--- config.mk ---
export PLATFORM = ihp-sg13g2
export DESIGN_NAME = divider_sequencer
export DESIGN_NICKNAME = d
export VERILOG_FILES = /design/src/rtl/divseq_pkg.sv /design/src/rtl/divseq_table.sv /design/src/rtl/divider_sequencer.sv
export SDC_FILE = /design/constraint.sdc
export NUM_CORES = 1
export LEC_CHECK = 0
export BUFFER_PORTS_ARGS = -buffer_cell sg13g2_buf_4
export CORE_UTILIZATION = 66
export DETAILED_ROUTE_END_ITERATION = 12
export MAX_ROUTING_LAYER = Metal4
export PLACE_DENSITY = 0.88
export SLEW_MARGIN = 30
export SYNTH_ARGS = -nofsm -noshare
export SYNTH_HDL_FRONTEND = slang
export SYNTH_SLANG_ARGS = --single-unit
--- constraint.sdc ---
create_clock -name clk_in -period 30.7 [get_ports clk_in]
set_input_delay 6.14 -clock clk_in [delete_from_list [all_inputs] [get_ports clk_in]]
set_output_delay 6.14 -clock clk_in [all_outputs]
set_load 0.01 [all_outputs]
--- src/rtl/divseq_pkg.sv ---
// Shared state encoding, widths and helpers for divider_sequencer.
package divseq_pkg;

  localparam int DIV_W = 32;
  localparam logic [DIV_W-1:0] IDLE_DIVIDER_DEF = 32'd1;

  typedef enum logic [1:0] {
    S_IDLE  = 2'd0,
    S_RUN   = 2'd1,
    S_PAUSE = 2'd2
  } state_e;

  // clkdiv with a zero divider would wrap to 2^32-1, so zero is driven as one.
  function automatic logic [DIV_W-1:0] clamp_div(input logic [DIV_W-1:0] div);
    return (div == 32'd0) ? 32'd1 : div;
  endfunction

endpackage

--- src/rtl/divseq_table.sv ---
// Step table for divider_sequencer: one write port, one asynchronous read port.
module divseq_table
  import divseq_pkg::*;
#(
  parameter int NUM_STEPS = 8,
  parameter int DWELL_W   = 16,
  parameter int STEP_W    = $clog2(NUM_STEPS)
) (
  input  logic               i_clk,
  input  logic               i_rst,
  input  logic               i_we,
  input  logic [STEP_W-1:0]  i_waddr,
  input  logic [DIV_W-1:0]   i_wdiv,
  input  logic [DWELL_W-1:0] i_wdwell,
  input  logic [STEP_W-1:0]  i_raddr,
  output logic [DIV_W-1:0]   o_rdiv,
  output logic [DWELL_W-1:0] o_rdwell
);

  logic [DIV_W-1:0]   r_div   [NUM_STEPS];
  logic [DWELL_W-1:0] r_dwell [NUM_STEPS];
  logic               w_wr_ok;
  logic               w_rd_ok;

  // Address range checks only exist when the index can exceed the table depth.
  generate
    if (NUM_STEPS == (1 << STEP_W)) begin : g_full
      assign w_wr_ok = 1'b1;
      assign w_rd_ok = 1'b1;
    end else begin : g_part
      localparam logic [STEP_W-1:0] MAX_IDX = STEP_W'(NUM_STEPS - 1);
      assign w_wr_ok = (i_waddr <= MAX_IDX);
      assign w_rd_ok = (i_raddr <= MAX_IDX);
    end
  endgenerate

  always_ff @(posedge i_clk or posedge i_rst) begin
    if (i_rst) begin
      for (int i = 0; i < NUM_STEPS; i++) begin
        r_div[i]   <= 32'd1;
        r_dwell[i] <= DWELL_W'(1'b1);
      end
    end else if (i_we && w_wr_ok) begin
      r_div[i_waddr]   <= i_wdiv;
      r_dwell[i_waddr] <= i_wdwell;
    end
  end

  always_comb begin
    o_rdiv   = 32'd1;
    o_rdwell = DWELL_W'(1'b1);
    if (w_rd_ok) begin
      o_rdiv   = r_div[i_raddr];
      o_rdwell = r_dwell[i_raddr];
    end else begin
      o_rdiv   = 32'd1;
      o_rdwell = DWELL_W'(1'b1);
    end
  end

endmodule

--- src/rtl/divider_sequencer.sv ---
// Drives clkdiv's divider from a (divider, dwell) step table, counting clk_out toggles.
// Define DIVSEQ_PINGPONG_EN to bounce 0..cfg_last..0 instead of wrapping.
module divider_sequencer
  import divseq_pkg::*;
#(
  parameter int               NUM_STEPS    = 8,
  parameter int               DWELL_W      = 16,
  parameter logic [DIV_W-1:0] IDLE_DIVIDER = IDLE_DIVIDER_DEF,
  localparam int              STEP_W       = $clog2(NUM_STEPS)
) (
  input  logic               clk_in,
  input  logic               rst,
  input  logic               start,
  input  logic               stop,
  input  logic               pause,
  input  logic               cfg_we,
  input  logic [STEP_W-1:0]  cfg_addr,
  input  logic [DIV_W-1:0]   cfg_divider,
  input  logic [DWELL_W-1:0] cfg_dwell,
  input  logic [STEP_W-1:0]  cfg_last,
  input  logic               clk_out_fb,
  output logic [DIV_W-1:0]   divider,
  output logic [STEP_W-1:0]  step_idx,
  output logic               step_strobe,
  output logic               busy
);

  localparam logic [STEP_W-1:0]  IDX_ZERO  = {STEP_W{1'b0}};
  localparam logic [STEP_W-1:0]  IDX_ONE   = STEP_W'(1'b1);
  localparam logic [DWELL_W-1:0] DWELL_ONE = DWELL_W'(1'b1);

  state_e             r_state;
  state_e             w_state_nxt;
  logic               r_fb_q;
  logic               r_first;
  logic               r_ent;
  logic [DIV_W-1:0]   r_wdiv;
  logic [DWELL_W-1:0] r_dwell;
  logic [DWELL_W-1:0] r_count;
  logic [STEP_W-1:0]  w_last;
  logic [STEP_W-1:0]  w_adv_idx;
  logic [STEP_W-1:0]  w_rd_idx;
  logic [DIV_W-1:0]   w_tbl_div;
  logic [DWELL_W-1:0] w_tbl_dwell;
  logic               w_tick;
  logic               w_at_end;
  logic               w_start_entry;
  logic               w_resume;
  logic               w_adv;
  logic               w_count_inc;
  logic               w_enter;

  divseq_table #(
    .NUM_STEPS (NUM_STEPS),
    .DWELL_W   (DWELL_W),
    .STEP_W    (STEP_W)
  ) u_table (
    .i_clk    (clk_in),
    .i_rst    (rst),
    .i_we     (cfg_we),
    .i_waddr  (cfg_addr),
    .i_wdiv   (cfg_divider),
    .i_wdwell (cfg_dwell),
    .i_raddr  (w_rd_idx),
    .o_rdiv   (w_tbl_div),
    .o_rdwell (w_tbl_dwell)
  );

  generate
    if (NUM_STEPS == (1 << STEP_W)) begin : g_last_full
      assign w_last = cfg_last;
    end else begin : g_last_sat
      localparam logic [STEP_W-1:0] MAX_IDX = STEP_W'(NUM_STEPS - 1);
      assign w_last = (cfg_last > MAX_IDX) ? MAX_IDX : cfg_last;
    end
  endgenerate

  // The first RUN cycle after entry or resume never counts a toggle.
  assign w_tick   = (r_state == S_RUN) && !r_first && (r_fb_q ^ clk_out_fb);
  assign w_at_end = (r_count == (r_dwell - DWELL_ONE));
  assign w_enter  = w_start_entry | w_adv;
  assign w_rd_idx = w_start_entry ? IDX_ZERO : w_adv_idx;

  always_ff @(posedge clk_in or posedge rst) begin
    if (rst) begin
      r_state <= S_IDLE;
      r_fb_q  <= 1'b0;
      r_first <= 1'b0;
      r_ent   <= 1'b0;
    end else begin
      r_state <= w_state_nxt;
      r_fb_q  <= clk_out_fb;
      r_first <= w_enter | w_resume;
      r_ent   <= w_enter;
    end
  end

  always_comb begin
    w_state_nxt   = r_state;
    w_start_entry = 1'b0;
    w_resume      = 1'b0;
    w_adv         = 1'b0;
    w_count_inc   = 1'b0;
    case (r_state)
      S_IDLE: begin
        if (stop) begin
          w_state_nxt = S_IDLE;
        end else if (start) begin
          w_state_nxt   = S_RUN;
          w_start_entry = 1'b1;
        end else begin
          w_state_nxt = S_IDLE;
        end
      end
      S_RUN: begin
        if (stop) begin
          w_state_nxt = S_IDLE;
        end else begin
          // A toggle seen in the pausing cycle is still accounted for.
          w_state_nxt = (pause && !start) ? S_PAUSE : S_RUN;
          w_adv       = w_tick && w_at_end;
          w_count_inc = w_tick && !w_at_end;
        end
      end
      S_PAUSE: begin
        if (stop) begin
          w_state_nxt = S_IDLE;
        end else if (start) begin
          w_state_nxt = S_RUN;
          w_resume    = 1'b1;
        end else begin
          w_state_nxt = S_PAUSE;
        end
      end
      default: w_state_nxt = S_IDLE;
    endcase
  end

`ifdef DIVSEQ_PINGPONG_EN
  logic r_dir_up;
  logic w_dir_up_nxt;

  always_comb begin
    w_adv_idx    = step_idx;
    w_dir_up_nxt = r_dir_up;
    if (r_dir_up) begin
      if (step_idx >= w_last) begin
        w_dir_up_nxt = 1'b0;
        w_adv_idx    = (step_idx == IDX_ZERO) ? IDX_ZERO : step_idx - IDX_ONE;
      end else begin
        w_adv_idx = step_idx + IDX_ONE;
      end
    end else begin
      if (step_idx == IDX_ZERO) begin
        w_dir_up_nxt = 1'b1;
        w_adv_idx    = (w_last == IDX_ZERO) ? IDX_ZERO : IDX_ONE;
      end else begin
        w_adv_idx = step_idx - IDX_ONE;
      end
    end
  end

  always_ff @(posedge clk_in or posedge rst) begin
    if (rst) begin
      r_dir_up <= 1'b1;
    end else if (w_start_entry) begin
      r_dir_up <= 1'b1;
    end else if (w_adv) begin
      r_dir_up <= w_dir_up_nxt;
    end
  end
`else
  always_comb begin
    w_adv_idx = IDX_ZERO;
    if (step_idx >= w_last) begin
      w_adv_idx = IDX_ZERO;
    end else begin
      w_adv_idx = step_idx + IDX_ONE;
    end
  end
`endif

  // Working copy of the active entry; table writes land here only on re-entry.
  always_ff @(posedge clk_in or posedge rst) begin
    if (rst) begin
      step_idx <= IDX_ZERO;
      r_wdiv   <= 32'd1;
      r_dwell  <= DWELL_ONE;
      r_count  <= {DWELL_W{1'b0}};
    end else if (w_state_nxt == S_IDLE) begin
      step_idx <= IDX_ZERO;
      r_count  <= {DWELL_W{1'b0}};
    end else if (w_enter) begin
      step_idx <= w_rd_idx;
      r_wdiv   <= clamp_div(w_tbl_div);
      r_dwell  <= (w_tbl_dwell == {DWELL_W{1'b0}}) ? DWELL_ONE : w_tbl_dwell;
      r_count  <= {DWELL_W{1'b0}};
    end else if (w_count_inc) begin
      r_count <= r_count + DWELL_ONE;
    end
  end

  always_ff @(posedge clk_in or posedge rst) begin
    if (rst) begin
      divider     <= IDLE_DIVIDER;
      step_strobe <= 1'b0;
      busy        <= 1'b0;
    end else begin
      busy        <= (w_state_nxt != S_IDLE);
      step_strobe <= r_ent && (w_state_nxt != S_IDLE);
      if (w_state_nxt == S_IDLE) begin
        divider <= IDLE_DIVIDER;
      end else if (r_ent) begin
        divider <= r_wdiv;
      end
    end
  end

endmodule

==> Yosys cells after proc, flatten, opt, wreduce, memory -nomap -nowiden <==
Index checks and enable logic that the tools add are counted.
{ "word_totals": {"output_inout_bits": 37, "input_bits": 61, "elab_cells": 100, "ff_bits": 490, "mem_bits_rw": 0, "latch_bits": 0, "mem_count": 0, "mem_bits_ro": 0} }
{ "classes": {"n_bitwise": 6, "eq_ne": 3, "order_cmp": 4, "muxes": 38, "n_reduce_logical": 19, "n_mul": 0, "addsub": 3, "div": 0, "shifts": 0} }
{ "ops": {"columns": ["op", "n"], "rows": [
  ["bitwise mux 256 bit", 1],
  ["2-to-1 mux 32 bit", 6],
  ["bitwise mux 128 bit", 1],
  ["2-to-1 mux 16 bit", 7],
  ["binary-select mux 32 bit (select 3 bit)", 1],
  ["demux 32 bit (select 3 bit)", 1],
  ["binary-select mux 16 bit (select 3 bit)", 1],
  ["demux 16 bit (select 3 bit)", 1],
  ["logical NOT 32 bit", 1],
  ["adder 16 x 1 -> 16 bit, second input constant", 1],
  ["== test 16 bit", 1],
  ["logical NOT 16 bit", 1],
  ["subtractor 16 x 1 -> 16 bit, second input constant", 1],
  ["2-to-1 mux 3 bit", 4],
  ["2-to-1 mux 1 bit", 10],
  [">= comparator 4 bit, second input constant", 2],
  ["2-to-1 mux 2 bit", 4],
  ["inverter 3 -> 4 bit", 2],
  ["logical AND 1 bit", 7],
  ["one-hot mux 2 bit (3 select lines)", 1],
  ["nonzero test 2 bit", 3],
  ["logical NOT 2 bit", 2],
  ["less-than comparator 4 x 1 -> 1 bit, second input constant", 1],
  ["adder 3 x 1 -> 3 bit, second input constant", 1],
  ["9 further kinds", 12]
]} }

==> Longest topological paths before layout <==
Gate-level depths: netlist (run 1).
{ "logic_depth": {"depth_word": 10, "depth_mapped": 15, "depth_no_buf": 9} }

==> Modules after synthesis <==
A second synthesis (run 1) with hierarchy kept.
{ "hier_totals": {"cells_unflattened": 1535, "area_unflattened_um2": 41381.0} }
{ "by_module_without_submodules": {"columns": ["mod", "n_inst", "seq_area_each_um2", "area_each_um2", "cells_each"], "rows": [
  ["divseq_table", 1, 18811.7, 32160.2, 1053],
  ["divider_sequencer", 1, 5192.8, 9220.7, 482]
]} }

==> Worst setup path before layout (run 1) <==
No wires, ideal clock.
{ "synth_path": {"path_type": "input-to-reg", "start": "input port start", "end": "register r_dwell[0]", "path_buffers": 5, "setup_slack_ps": 22987, "cell_stages": 14, "required_time_ps": 30576, "setup_time_ps": 124, "arrival_time_ps": 7589, "cell_sequence": "buf_4 -> nor2b_1 -> a21o_1 -> buf_2 -> nor3_1 -> buf_2 -> buf_4 -> buf_4 -> mux2_1 -> o21ai_1 -> and3_1 -> nand4_1 -> nor3_1 -> o21ai_1"} }
{ "synth_via": {"elab_chain_len": 10, "elab_cells_between_ends": 23, "cone_classes": "mux (15); bitwise (3); reduce/logical (5)"} }
{ "synth_rtl": {"columns": ["element", "line_no", "text"], "rows": [
  ["start: declaration", "divider_sequencer.sv:13", "input logic start,"],
  ["2-to-1 mux 1 bit", "divider_sequencer.sv:108", "end else if (start) begin"],
  ["2-to-1 mux 1 bit", "divider_sequencer.sv:106", "if (stop) begin"],
  ["2-to-1 mux 1 bit", "divider_sequencer.sv:104", "case (r_state)"],
  ["2-to-1 mux 3 bit", "divider_sequencer.sv:82", "assign w_rd_idx = w_start_entry ? IDX_ZERO : w_adv_idx;"],
  ["inverter 3 -> 4 bit (not written as such)", "divseq_table.sv:54", "o_rdwell = r_dwell[i_raddr];"],
  ["binary-select mux 16 bit (select 3 bit)", "divseq_table.sv:54", null],
  ["2-to-1 mux 16 bit (not written as such) (2 in series)", "divseq_table.sv:54", null],
  ["logical NOT 16 bit", "divider_sequencer.sv:196", "r_dwell <= (w_tbl_dwell == {DWELL_W{1'b0}}) ? DWELL_ONE : w_tbl_dwell;"],
  ["2-to-1 mux 16 bit", "divider_sequencer.sv:196", null],
  ["end signal: assignment", "divider_sequencer.sv:196", null],
  ["end: declaration", "divider_sequencer.sv:38", "logic [DWELL_W-1:0] r_dwell;"]
]} }
Several ways; a longest one is shown, not always the timed one. The select of a mux whose other input is x is not followed.
A chain may end at the register's enable or synchronous reset.

==> Final worst setup path (run 1) <==
Ends and elaborated chain as after synthesis.

==> results by group, run 1 <==
Critical path
  • Arrival @ worst endpoint: 9.55 ns
  • Crit path max fanout: 8
  • CP startpoint: start
  • Setup CP Type: in -> reg
  • Worst EP required: 30.97 ns
  • Setup crit start kind: input port
  • CP Capture Type: flop
  • Worst r2r src: step_idx[1]$_DFFE_PP0P_

Final layout
  • Share of cells above drive strength 1: 7.922%
  • Syn-to-layout area delta: 11.14%
  • Commonest non-fill, non-tap cells in the layout: dfrbpq_1 (490), mux2_1 (413), buf_1 (256), o21ai_1 (182), inv_1 (143)
  • # fillers: 2295
  • Commonest non-fill, non-tap cell in the layout: dfrbpq_1
  • Antenna cell count: 0
  • Fin cells: 2373
  • Post-layout nets: 2433
  • Design area: 0.04815 mm²

Clocking
  • Worst-path clk slew: about 0.02 ns
  • CTS resizes: 0
  • CTS hold repair buffers: 0
  • Clock Sinks: around 500
  • Clock Latency Late Sink: around 0.4 ns
  • Root buf cell: buf_8
  • CTS tree: done
  • # H-tree levels: 4
  • CTS Buffer Depth: 3
  • Post-CTS Repair Setup Buffers: 0
  • CTS buffer count: 79

Hold path
  • Worst hold path type: reg -> reg
  • HP Start: r_wdiv[27]$_DFFE_PP0P_

Drt
  • DRC: 0
  • Initial drt markers: 1542
  • Routed wire length: 89770 µm
  • DRT Pass-1 Iters: 6
  • DR vias: 18000
  • Routed len/inst: 37.83 µm
  • Routed Antenna Nets: 0
  • Vias per inst: 7.584

Synth
  • Cell taking the most area after synthesis: dfrbpq_1
  • Top cells by area, synth: dfrbpq_1 (55%), mux2_1 (17%), o21ai_1 (3.8%), buf_1 (2.5%), nand2_1 (2.2%)
  • XOR/XNOR Fraction of Synth Area: 1.240%
  • Mapped Cells: about 2200
  • Syn nets: 2227
  • Sequential fraction of the synthesis area: 55.40%
  • Synth top area share: 55.40%
  • Post-synthesis simple-gate area fraction: 9.665%
  • #FFs+latches synth: just under 500
  • Combinational family with the most area after synthesis: multiplexers
  • Multiplexer share of the synthesized area: 18.35%
  • Synthesized area per cell: 20.00 µm²
  • Post-synth cell types: 37
  • YS warnings: 1
  • Mapped Area: approximately 0.043 mm²
  • Complex-gate fraction of the synthesized area: 8.596%

Global routing
  • Total global-route track usage: a little under a fifth
  • Vias in the first global route: 17920
  • First-pass GRT wire length: 137300 µm
  • Initial antenna violation count: 0
  • GRT overflow: 0
  • Largest net degree at the start of global routing: 17

STA
  • Max-fanout violation count: 1
  • RSZ-0062 raised after global routing: no
  • Peak Freq: roughly 110 MHz
  • Final Skew: 0.006453 ns
  • Final Setup Violations: 0
  • Worst Max-Slew Pin Slew: 0.9534 ns
  • Max Slew Vio Count: 0
  • Crit share post-route: 30.21%
  • TNS Setup: 0 ns
  • Final worst path period need: 9.276 ns
  • Final Hold Viols: 0
  • Relative slew slack: roughly three fifths

Placed design
  • DP Area: 0.04446 mm²
  • Placed cells: approximately 2300
  • Gpl congestion: just over 0.6
  • Final HPWL from detailed placement: 65110 µm
  • Port bufs: 97

Job
  • Number of max-cap violations: 0

Die
  • Num rows: 67
  • Well tap count: 0
  • Die X: 291.2 µm
  • Ports: 98
  • Die Area: approximately 0.085 mm²
  • Starting Density: 66.87%
  • Core ar.: 0.06479 mm²
  • Die span in y: 291.2 µm

Outcome
  • Failing checks: max-fanout violations
  • Status: finished, violations left

Power and ir drop
  • PwrDens: 38.70 mW/mm²
  • Peak VDD IR: 653.0 µV
  • Leakage: 1482 nW
sequential cells by signal, summed over array words and instances, names as in the netlist:
signal	flops
step_strobe	1
r_first	1
r_ent	1
u_table.r_div	256
step_idx	3
r_dwell	16
r_count	16
busy	1
r_fb_q	1
r_state	2
u_table.r_dwell	128
r_wdiv	32
divider	32
metrics by stage:
stage                     util (%)  worst slack (ns)  total power [mW]  hold WS, ns
after floorplan                  -             16.12             1.244       0.2613
after global placement       68.61             21.39             1.265       0.2714
after detailed placement     68.61             21.18             1.279       0.2766
after CTS                    74.32             21.62             1.855       0.2834
after global routing         74.32             21.33             1.907       0.2993
final                        74.32             21.42             1.863       0.2839
worst max-delay path, stage by stage:
cell and delay [ns]:
buf_4 0.07, nor2b_1 0.17, a21o_1 0.25, nor3_1 0.57, buf_1 0.33, buf_1 0.23, buf_1 0.19, buf_1 0.19
buf_1 0.18, buf_1 0.17, buf_1 0.20, mux2_1 0.20, o21ai_1 0.13, and4_1 0.20, nand4_1 0.10, nor3_1 0.13
o21ai_1 0.09
metal layers:
| metal | vias to the layer above | wire, µm | global-route usage [%] |
|---|---|---|---|
| Metal1 | 8282 | - | - |
| Metal2 | 8780 | 43160 | 33.52 |
| Metal3 | 934 | 40600 | 21.66 |
| Metal4 | 0 | 6009 | 0.6002 |
| Metal5 | - | 0 | - |
cell type report:
cell class / count / area (µm²) / area share, %
Multi-Input combinational cell: 1304 / 16400 / 34.06
Clock buffer: 82 / 3698 / 7.679
Sequential cell: 490 / 24000 / 49.85
Timing Repair Buffer: 353 / 3266 / 6.782
Inverter: 144 / 785.6 / 1.631
worst paths after layout:
kind                                             endpoint  slack, ns  cells past startpoint
max                                r_dwell[0]$_DFFE_PP1P_      21.42                     17
min                                r_wdiv[27]$_DFFE_PP0P_       0.28                      2
max reg2reg                        r_dwell[0]$_DFFE_PP1P_      26.74                     17
min reg2reg                        r_wdiv[27]$_DFFE_PP0P_       0.28                      2
max in group asynchronous  u_table.r_div[178]$_DFFE_PP0P_      23.02                      8
min in group asynchronous  u_table.r_dwell[4]$_DFFE_PP0P_       6.08                      2
logic make-up (layout without fill, tap and decap cells):
logic type                Yosys count  count (layout)
and+or+nand+nor                   476             476
xor gates and xnor gates           37              37
muxes                             425             425
DFF                               490             490
AOI/OAI and AO/OA                 366             366
buffers and inverters             372             579
cells in the mapped netlist:
cell	count
nand2_2	1
buf_1	147
buf_4	23
nor4_2	3
or3_1	7
xnor2_1	19
nand2_1	131
xor2_1	18
and4_1	5
nand2b_1	19
a21oi_2	1
nor3_1	43
dfrbpq_1	490
and3_1	7
nor2_1	103
and2_1	59
nand2b_2	2
or4_1	17
a21o_1	13
buf_2	48
buf_16	3
nor2_2	1
a22oi_1	14
buf_8	7
a221oi_1	60
mux4_1	12
inv_2	1
mux2_1	413
nand3_1	24
a21oi_1	96
nor4_1	11
nor2b_1	15
nand3b_1	8
nand4_1	12
o21ai_1	182
inv_1	143
or2_1	8
power breakdown:
| group | total, mW | internal, mW | switching, mW |
|---|---|---|---|
| Clock | 0.578 | 0.386 | 0.191 |
| Sequential | 1.08 | 1.03 | 0.0537 |
| Combinational | 0.205 | 0.104 | 0.101 |
(Power assumes the default switching activity.)
==> inputs of run 2 (changes only) <==
--- a/config.mk
+++ b/config.mk
@@ -6,10 +6,10 @@
 export NUM_CORES = 1
 export LEC_CHECK = 0
 export BUFFER_PORTS_ARGS = -buffer_cell sg13g2_buf_4
-export CORE_UTILIZATION = 66
+export CORE_UTILIZATION = 61
 export DETAILED_ROUTE_END_ITERATION = 12
 export MAX_ROUTING_LAYER = Metal4
-export PLACE_DENSITY = 0.88
+export PLACE_DENSITY = 0.82
 export SLEW_MARGIN = 30
 export SYNTH_ARGS = -nofsm -noshare
 export SYNTH_HDL_FRONTEND = slang
==> constraint.sdc (replaced) <==
create_clock -name clk_in -period 9.6 [get_ports clk_in]
set_input_delay 1.92 -clock clk_in [delete_from_list [all_inputs] [get_ports clk_in]]
set_output_delay 1.92 -clock clk_in [all_outputs]
set_load 0.01 [all_outputs]
==> results by group, run 2 (synthesized netlist as in run 1, its figures left out) <==
Die
  • Core ar.: 0.07036 mm² (was 0.06479 mm²)
  • Die Area: 0.09091 mm² (was 0.08481 mm²)
  • Num rows: 70 (was 67)
  • Starting Density: 61.58% (was 66.87%)
  • Well tap count: 0 (unchanged)
  • Die span in y: 301.5 µm (was 291.2 µm)
  • Die X: 301.5 µm (was 291.2 µm)
  • Ports: 98 (unchanged)

Clocking
  • # H-tree levels: 4 (unchanged)
  • Root buf cell: buf_8 (unchanged)
  • Worst-path clk slew: 0.02 ns (about the same)
  • CTS Buffer Depth: 3 (unchanged)
  • CTS buffer count: 79 (unchanged)
  • CTS resizes: 0 (unchanged)
  • CTS hold repair buffers: 0 (unchanged)
  • CTS tree: done (unchanged)
  • Clock Sinks: 490 (unchanged)
  • Post-CTS Repair Setup Buffers: 0 (unchanged)
  • Clock Latency Late Sink: 0.41 ns (was 0.40 ns)

Final layout
  • # fillers: 2887 (was 2295)
  • Commonest non-fill, non-tap cell in the layout: dfrbpq_1 (unchanged)
  • Share of cells above drive strength 1: 7.971% (was 7.922%)
  • Top reg by flops: u_table.r_div (unchanged)
  • Antenna cell count: 0 (unchanged)
  • Post-layout nets: 2431 (was 2433)
  • Syn-to-layout area delta: 11.11% (was 11.14%)
  • Design area: 0.04814 mm² (was 0.04815 mm²)
  • Top flop regs: u_table.r_div: 256 flops, u_table.r_dwell: 128 flops (unchanged)
  • Commonest non-fill, non-tap cells in the layout: dfrbpq_1 (490), mux2_1 (413), buf_1 (254), o21ai_1 (182), inv_1 (142) (was dfrbpq_1 (490), mux2_1 (413), buf_1 (256), o21ai_1 (182), inv_1 (143))
  • Multi-input logic area: 0.01640 mm² (unchanged)
  • Max FFs per register: 256 (unchanged)
  • FF+latch area: 0.02400 mm² (unchanged)

Critical path
  • Critical Path, Cell by Cell: buf_4 > nor2b_1 > a221oi_1 > nor3_1 > buf_1 > buf_1 > buf_1 > buf_1 > buf_1 > mux2_1 > o21ai_1 > and4_1 > nand4_1 > nor3_1 > o21ai_1 (was buf_4 > nor2b_1 > a21o_1 > nor3_1 > buf_1 > buf_1 > buf_1 > buf_1 > buf_1 > buf_1 > buf_1 > mux2_1 > o21ai_1 > and4_1 > nand4_1 > nor3_1 > o21ai_1)
  • Arrival @ worst endpoint: 5.20 ns (was 9.55 ns)
  • Setup CP Type: in -> reg (unchanged)
  • CP Capture Type: flop (unchanged)
  • Crit path max fanout: 8 (unchanged)
  • Worst EP required: 9.87 ns (was 30.97 ns)
  • Setup crit start kind: input port (unchanged)
  • Crit-path slowest cell: nor3_1 (unchanged)
  • Largest stage delay, worst path: 0.63 ns (was 0.57 ns)
  • Crit-path most repeated cell: buf_1 (unchanged)

Drt
  • DR vias: 17360 (was 18000)
  • Routed len/inst: 37.17 µm (was 37.83 µm)
  • Initial drt markers: 1275 (was 1542)
  • DRT Pass-1 Iters: 5 (was 6)
  • Metal4 wire length: 4362 µm (was 6009 µm)
  • Routed Antenna Nets: 0 (unchanged)
  • Routed wire length: 88140 µm (was 89770 µm)
  • Metal2 WL: 42430 µm (was 43160 µm)
  • WL Metal3: 41350 µm (was 40600 µm)
  • DRC: 0 (unchanged)
  • Vias per inst: 7.322 (was 7.584)

STA
  • Crit share post-route: between 50% and 60%
  • Final Hold Viols: 0 (unchanged)
  • Final Skew: 0.02353 ns (was 0.006453 ns)
  • Peak Freq: 202.6 MHz
  • RSZ-0062 raised after global routing: no (unchanged)
  • Final worst path period need: 4.937 ns
  • Max-fanout violation count: 1 (unchanged)
  • Final Setup Violations: 0 (unchanged)
  • Worst Max-Slew Pin Slew: 1.107 ns (was 0.9534 ns)
  • Max Slew Vio Count: 0 (unchanged)
  • Relative slew slack: 55.84% (was 61.98%)
  • TNS Setup: 0 ns (unchanged)

Outcome
  • Status: finished, violations left (unchanged)
  • Failing checks: max-fanout violations (unchanged)

Global routing
  • First-pass GRT wire length: 134100 µm (was 137300 µm)
  • Largest net degree at the start of global routing: 17 (unchanged)
  • Total global-route track usage: 17.33% (was 18.84%)
  • Vias in the first global route: 17830 (was 17920)
  • Initial antenna violation count: 0 (unchanged)
  • GRT overflow: 0 (unchanged)

Placed design
  • Port bufs: 97 (unchanged)
  • Gpl congestion: 0.6219 (was 0.6168)
  • Final HPWL from detailed placement: 64940 µm (was 65110 µm)
  • DP Area: 0.04444 mm² (was 0.04446 mm²)

Job
  • Number of max-cap violations: 0 (unchanged)

Hold path
  • Worst hold path type: reg -> reg (unchanged)

Power and ir drop
  • Peak VDD IR: 1781 µV (was 653.0 µV)
  • PwrDens: 123.5 mW/mm² (was 38.70 mW/mm²)
  • Leakage: 1798 nW (was 1482 nW)
==> run 2: final timing paths <==
path,from,end,slack [ns],cells after the start
worst min-delay path,r_wdiv[28]$_DFFE_PP0P_,r_wdiv[28]$_DFFE_PP0P_,0.28,2
min in group asynchronous,rst,u_table.r_dwell[47]$_DFFE_PP0P_,1.78,2
worst max register to register,step_idx[0]$_DFFE_PP0P_,r_dwell[0]$_DFFE_PP1P_,5.59,14
worst min register to register,r_wdiv[28]$_DFFE_PP0P_,r_wdiv[28]$_DFFE_PP0P_,0.28,2
worst max-delay path,cfg_last[0],r_dwell[0]$_DFFE_PP1P_,4.66,15
max in group asynchronous,rst,u_table.r_div[106]$_DFFE_PP0P_,6.28,8
==> run 2: layer usage <==
layer | part of all wire [%] | track usage [%] | up-vias
Metal2 | 48 | 29.59 | 8446
Metal5 | 0 | - | -
Metal1 | - | - | 8261
Metal4 | 4.9 | 0.6515 | 0
Metal3 | 47 | 20.86 | 654
==> run 2: critical path, delay by kind of cell <==
kind                   cells  cell delay [ns]
muxes                      1             0.20
buffers and inverters      6             1.39
AOI/OAI and AO/OA          3             0.49
and+or+nand+nor            5             1.20
==> run 2: metrics by stage <==
stage	util (%)	hold WS (ns)	total power, mW	worst slack, ns	instances
2_1_floorplan	-	0.2613	3.926	3.331	2166
3_3_place_gp	63.16	0.2718	4.051	4.641	2289
3_5_place_dp	63.16	0.2792	4.083	4.467	2289
4_1_cts	68.42	0.2857	5.922	4.871	2371
5_1_grt	68.42	0.3020	6.090	4.583	2371
6_report	68.42	0.2844	5.944	4.663	2371
==> run 2: where the power goes <==
part | switching [mW] | internal [mW] | total, mW
clock network | 0.618 | 1.23 | 1.85
logic | 0.313 | 0.333 | 0.647
registers | 0.163 | 3.28 | 3.45
total | 1.09 | 4.85 | 5.94
==> run 2: area by class of cell <==
type	instances	area share [%]
flip-flops and latches	490	49.86
clock buffers	82	7.681
repair buffers	351	6.754
multi-input cells	1304	34.07
inverters	144	1.636
==> inputs of run 3 (changes only) <==
--- a/config.mk
+++ b/config.mk
@@ -6,10 +6,10 @@
 export NUM_CORES = 1
 export LEC_CHECK = 0
 export BUFFER_PORTS_ARGS = -buffer_cell sg13g2_buf_4
-export CORE_UTILIZATION = 61
+export CORE_UTILIZATION = 55
 export DETAILED_ROUTE_END_ITERATION = 12
 export MAX_ROUTING_LAYER = Metal4
-export PLACE_DENSITY = 0.82
+export PLACE_DENSITY = 0.78
 export SLEW_MARGIN = 30
 export SYNTH_ARGS = -nofsm -noshare
 export SYNTH_HDL_FRONTEND = slang
==> constraint.sdc (replaced) <==
create_clock -name clk_in -period 4.4 [get_ports clk_in]
set_input_delay 0.88 -clock clk_in [delete_from_list [all_inputs] [get_ports clk_in]]
set_output_delay 0.88 -clock clk_in [all_outputs]
set_load 0.01 [all_outputs]
==> results by group, run 3 (synthesized netlist as in run 1, its figures left out) <==
STA
  • Final Skew: 0.01332 ns (was 0.02353 ns)
  • Peak Freq: 306.7 MHz
  • Final Setup Violations: 0 (unchanged)
  • Final WS setup: 1.139 ns (was 4.663 ns)
  • Final Hold Viols: 0 (unchanged)
  • Relative slew slack: 62.57% (was 55.84%)
  • Max Slew Vio Count: 0 (unchanged)
  • Final worst path period need: around 3.3 ns
  • Max-fanout violation count: 1 (unchanged)
  • RSZ-0062 raised after global routing: no (unchanged)
  • TNS Setup: 0 ns (unchanged)
  • Worst Max-Slew Pin Slew: 0.9386 ns (was 1.107 ns)
  • Hold Slack: 0.2800 ns (was 0.2844 ns)
  • Crit share post-route: 74.11%

Critical path
  • CP Capture Type: flop (unchanged)
  • Arrival @ worst endpoint: 3.45 ns (was 5.20 ns)
  • Reg2Reg Setup Slack: 1.14 ns (was 5.59 ns)
  • Worst EP required: 4.59 ns (was 9.87 ns)
  • Crit-path most repeated cell: buf_1 (unchanged)
  • Critical Path, Cell by Cell: buf_1 > and2_1 > xnor2_1 > nand3b_1 > buf_1 > buf_1 > and2_1 > a21oi_1 > mux4_1 > nand4_1 > nor3_1 > o21ai_1 (was buf_4 > nor2b_1 > a221oi_1 > nor3_1 > buf_1 > buf_1 > buf_1 > buf_1 > buf_1 > mux2_1 > o21ai_1 > and4_1 > nand4_1 > nor3_1 > o21ai_1)
  • Setup CP Type: reg -> reg (was in -> reg)
  • Crit-path slowest cell: nand3b_1 (was nor3_1)
  • Worst r2r src: step_idx[0]$_DFFE_PP0P_ (unchanged)
  • Worst r2r dst: r_dwell[0]$_DFFE_PP1P_ (unchanged)
  • Largest stage delay, worst path: 0.59 ns (was 0.63 ns)
  • Worst R2R Path Depth: 12 (was 14)
  • Crit path max fanout: 8 (unchanged)
  • Setup crit start kind: flop (was input port)

Drt
  • Routed wire length: 88260 µm (was 88140 µm)
  • DRT Pass-1 Iters: 5 (unchanged)
  • Routed len/inst: 37.23 µm (was 37.17 µm)
  • Initial drt markers: 1165 (was 1275)
  • Routed Antenna Nets: 0 (unchanged)
  • DR vias: 17060 (was 17360)
  • Vias per inst: 7.196 (was 7.322)
  • DRC: 0 (unchanged)

Hold path
  • Worst hold path type: reg -> reg (unchanged)
  • Hold Path End: r_wdiv[1]$_DFFE_PP0P_ (was r_wdiv[28]$_DFFE_PP0P_)
  • HP Start: r_wdiv[1]$_DFFE_PP0P_ (was r_wdiv[28]$_DFFE_PP0P_)
  • Hold-critical path depth: 2 (unchanged)

Clocking
  • Clock Latency Late Sink: 0.32 ns (was 0.41 ns)
  • Post-CTS Repair Setup Buffers: 0 (unchanged)
  • CTS Buffer Depth: 3 (unchanged)
  • CTS hold repair buffers: 0 (unchanged)
  • # H-tree levels: 4 (unchanged)
  • CTS tree: done (unchanged)
  • CTS buffer count: 79 (unchanged)
  • Root buf cell: buf_16 (was buf_8)
  • Worst-path clk slew: 0.02 ns (about the same)
  • CTS resizes: 0 (unchanged)
  • Clock Sinks: 490 (unchanged)

Final layout
  • Post-layout nets: 2431 (unchanged)
  • Syn-to-layout area delta: 11.20% (was 11.11%)
  • Share of cells above drive strength 1: 8.140% (was 7.971%)
  • Max FFs per register: 256 (unchanged)
  • Layout Utilization: 62.29% (was 68.42%)
  • # fillers: 3533 (was 2887)
  • FF+latch area: 0.02400 mm² (unchanged)
  • Commonest non-fill, non-tap cell in the layout: dfrbpq_1 (unchanged)
  • Multi-input logic area: 0.01640 mm² (unchanged)
  • Top flop regs: u_table.r_div: 256 flops, u_table.r_dwell: 128 flops (unchanged)
  • Fin cells: 2371 (unchanged)
  • Antenna cell count: 0 (unchanged)
  • Design area: 0.04818 mm² (was 0.04814 mm²)
  • Commonest non-fill, non-tap cells in the layout: dfrbpq_1 (490), mux2_1 (413), buf_1 (250), o21ai_1 (182), inv_1 (142) (was dfrbpq_1 (490), mux2_1 (413), buf_1 (254), o21ai_1 (182), inv_1 (142))
  • Top reg by flops: u_table.r_div (unchanged)

Power and ir drop
  • PwrDens: 269.1 mW/mm² (was 123.5 mW/mm²)
  • Peak VDD IR: 4244 µV (was 1781 µV)
  • Pwr Total: 12.96 mW (was 5.944 mW)
  • Leakage: 2213 nW (was 1798 nW)

Placed design
  • Port bufs: 97 (unchanged)
  • Place WS: 0.9359 ns (was 4.467 ns)
  • Placed cells: 2289 (unchanged)
  • Final HPWL from detailed placement: 66490 µm (was 64940 µm)
  • Gpl congestion: 0.6366 (was 0.6219)
  • DP Area: 0.04446 mm² (was 0.04444 mm²)

Die
  • Die Area: 0.09965 mm² (was 0.09091 mm²)
  • Die X: 315.7 µm (was 301.5 µm)
  • Die span in y: 315.7 µm (was 301.5 µm)
  • Ports: 98 (unchanged)
  • Starting Density: 56.01% (was 61.58%)
  • Core ar.: 0.07735 mm² (was 0.07036 mm²)
  • Num rows: 73 (was 70)
  • Well tap count: 0 (unchanged)

Outcome
  • Status: finished, violations left (unchanged)
  • Failing checks: max-fanout violations (unchanged)

Global routing
  • Initial antenna violation count: 0 (unchanged)
  • Vias in the first global route: 17640 (was 17830)
  • First-pass GRT wire length: 132600 µm (was 134100 µm)
  • Largest net degree at the start of global routing: 17 (unchanged)
  • Total global-route track usage: 15.74% (was 17.33%)
  • GRT overflow: 0 (unchanged)

Job
  • Number of max-cap violations: 0 (unchanged)
[run 3: cell count changes in the layout (fill, tap and decap cells not counted)]
| cell | change |
|---|---|
| buf_1 | -4 |
| buf_2 | +3 |
| buf_16 | +1 |
| buf_4 | +1 |
| buf_8 | -1 |
| inv_2 | -1 |
| inv_4 | +1 |
[run 3: area by class of cell]
type                       count  area share [%]
clock buffer                  82           7.720
timing repair buffer         351           6.775
multi-input combinational   1304           34.04
sequential                   490           49.82
inverter                     144           1.642
[run 3: report_power, final]
part           internal [mW]  total [mW]  switching (mW)
clock                   2.71        4.04            1.33
combinational          0.727        1.40           0.674
sequential              7.16        7.52           0.359
total                   10.6        13.0            2.37
[run 3: per-layer routing]
metal	up-vias	track usage, %	wire length [µm]
Metal5	-	-	0
Metal1	8257	-	-
Metal2	8190	25.83	41470
Metal3	614	19.75	42530
Metal4	0	0.6449	4257
[run 3: worst max-delay path: cells and delay by family (launching register included)]
kind                   cells  cell delay (ns)
multiplexers               1             0.24
flip-flops                 1             0.38
AND/OR/NAND/NOR            5             1.18
buffers and inverters      3             0.68
XOR/XNOR                   1             0.46
AO/OA/AOI/OAI              2             0.16
[run 3: worst max path at each step]
stage          slack [ns]                     from                endpoint
6_report             1.14  step_idx[0]$_DFFE_PP0P_  r_dwell[0]$_DFFE_PP1P_
5_1_grt              0.96  step_idx[2]$_DFFE_PP0P_  r_dwell[0]$_DFFE_PP1P_
4_1_cts              1.21  step_idx[0]$_DFFE_PP0P_  r_dwell[0]$_DFFE_PP1P_
3_5_place_dp         0.94              cfg_last[0]   r_wdiv[0]$_DFFE_PP1P_
3_3_place_gp         1.03              cfg_last[0]   r_wdiv[0]$_DFFE_PP1P_
2_1_floorplan        1.21                      rst          busy$_DFF_PP0_
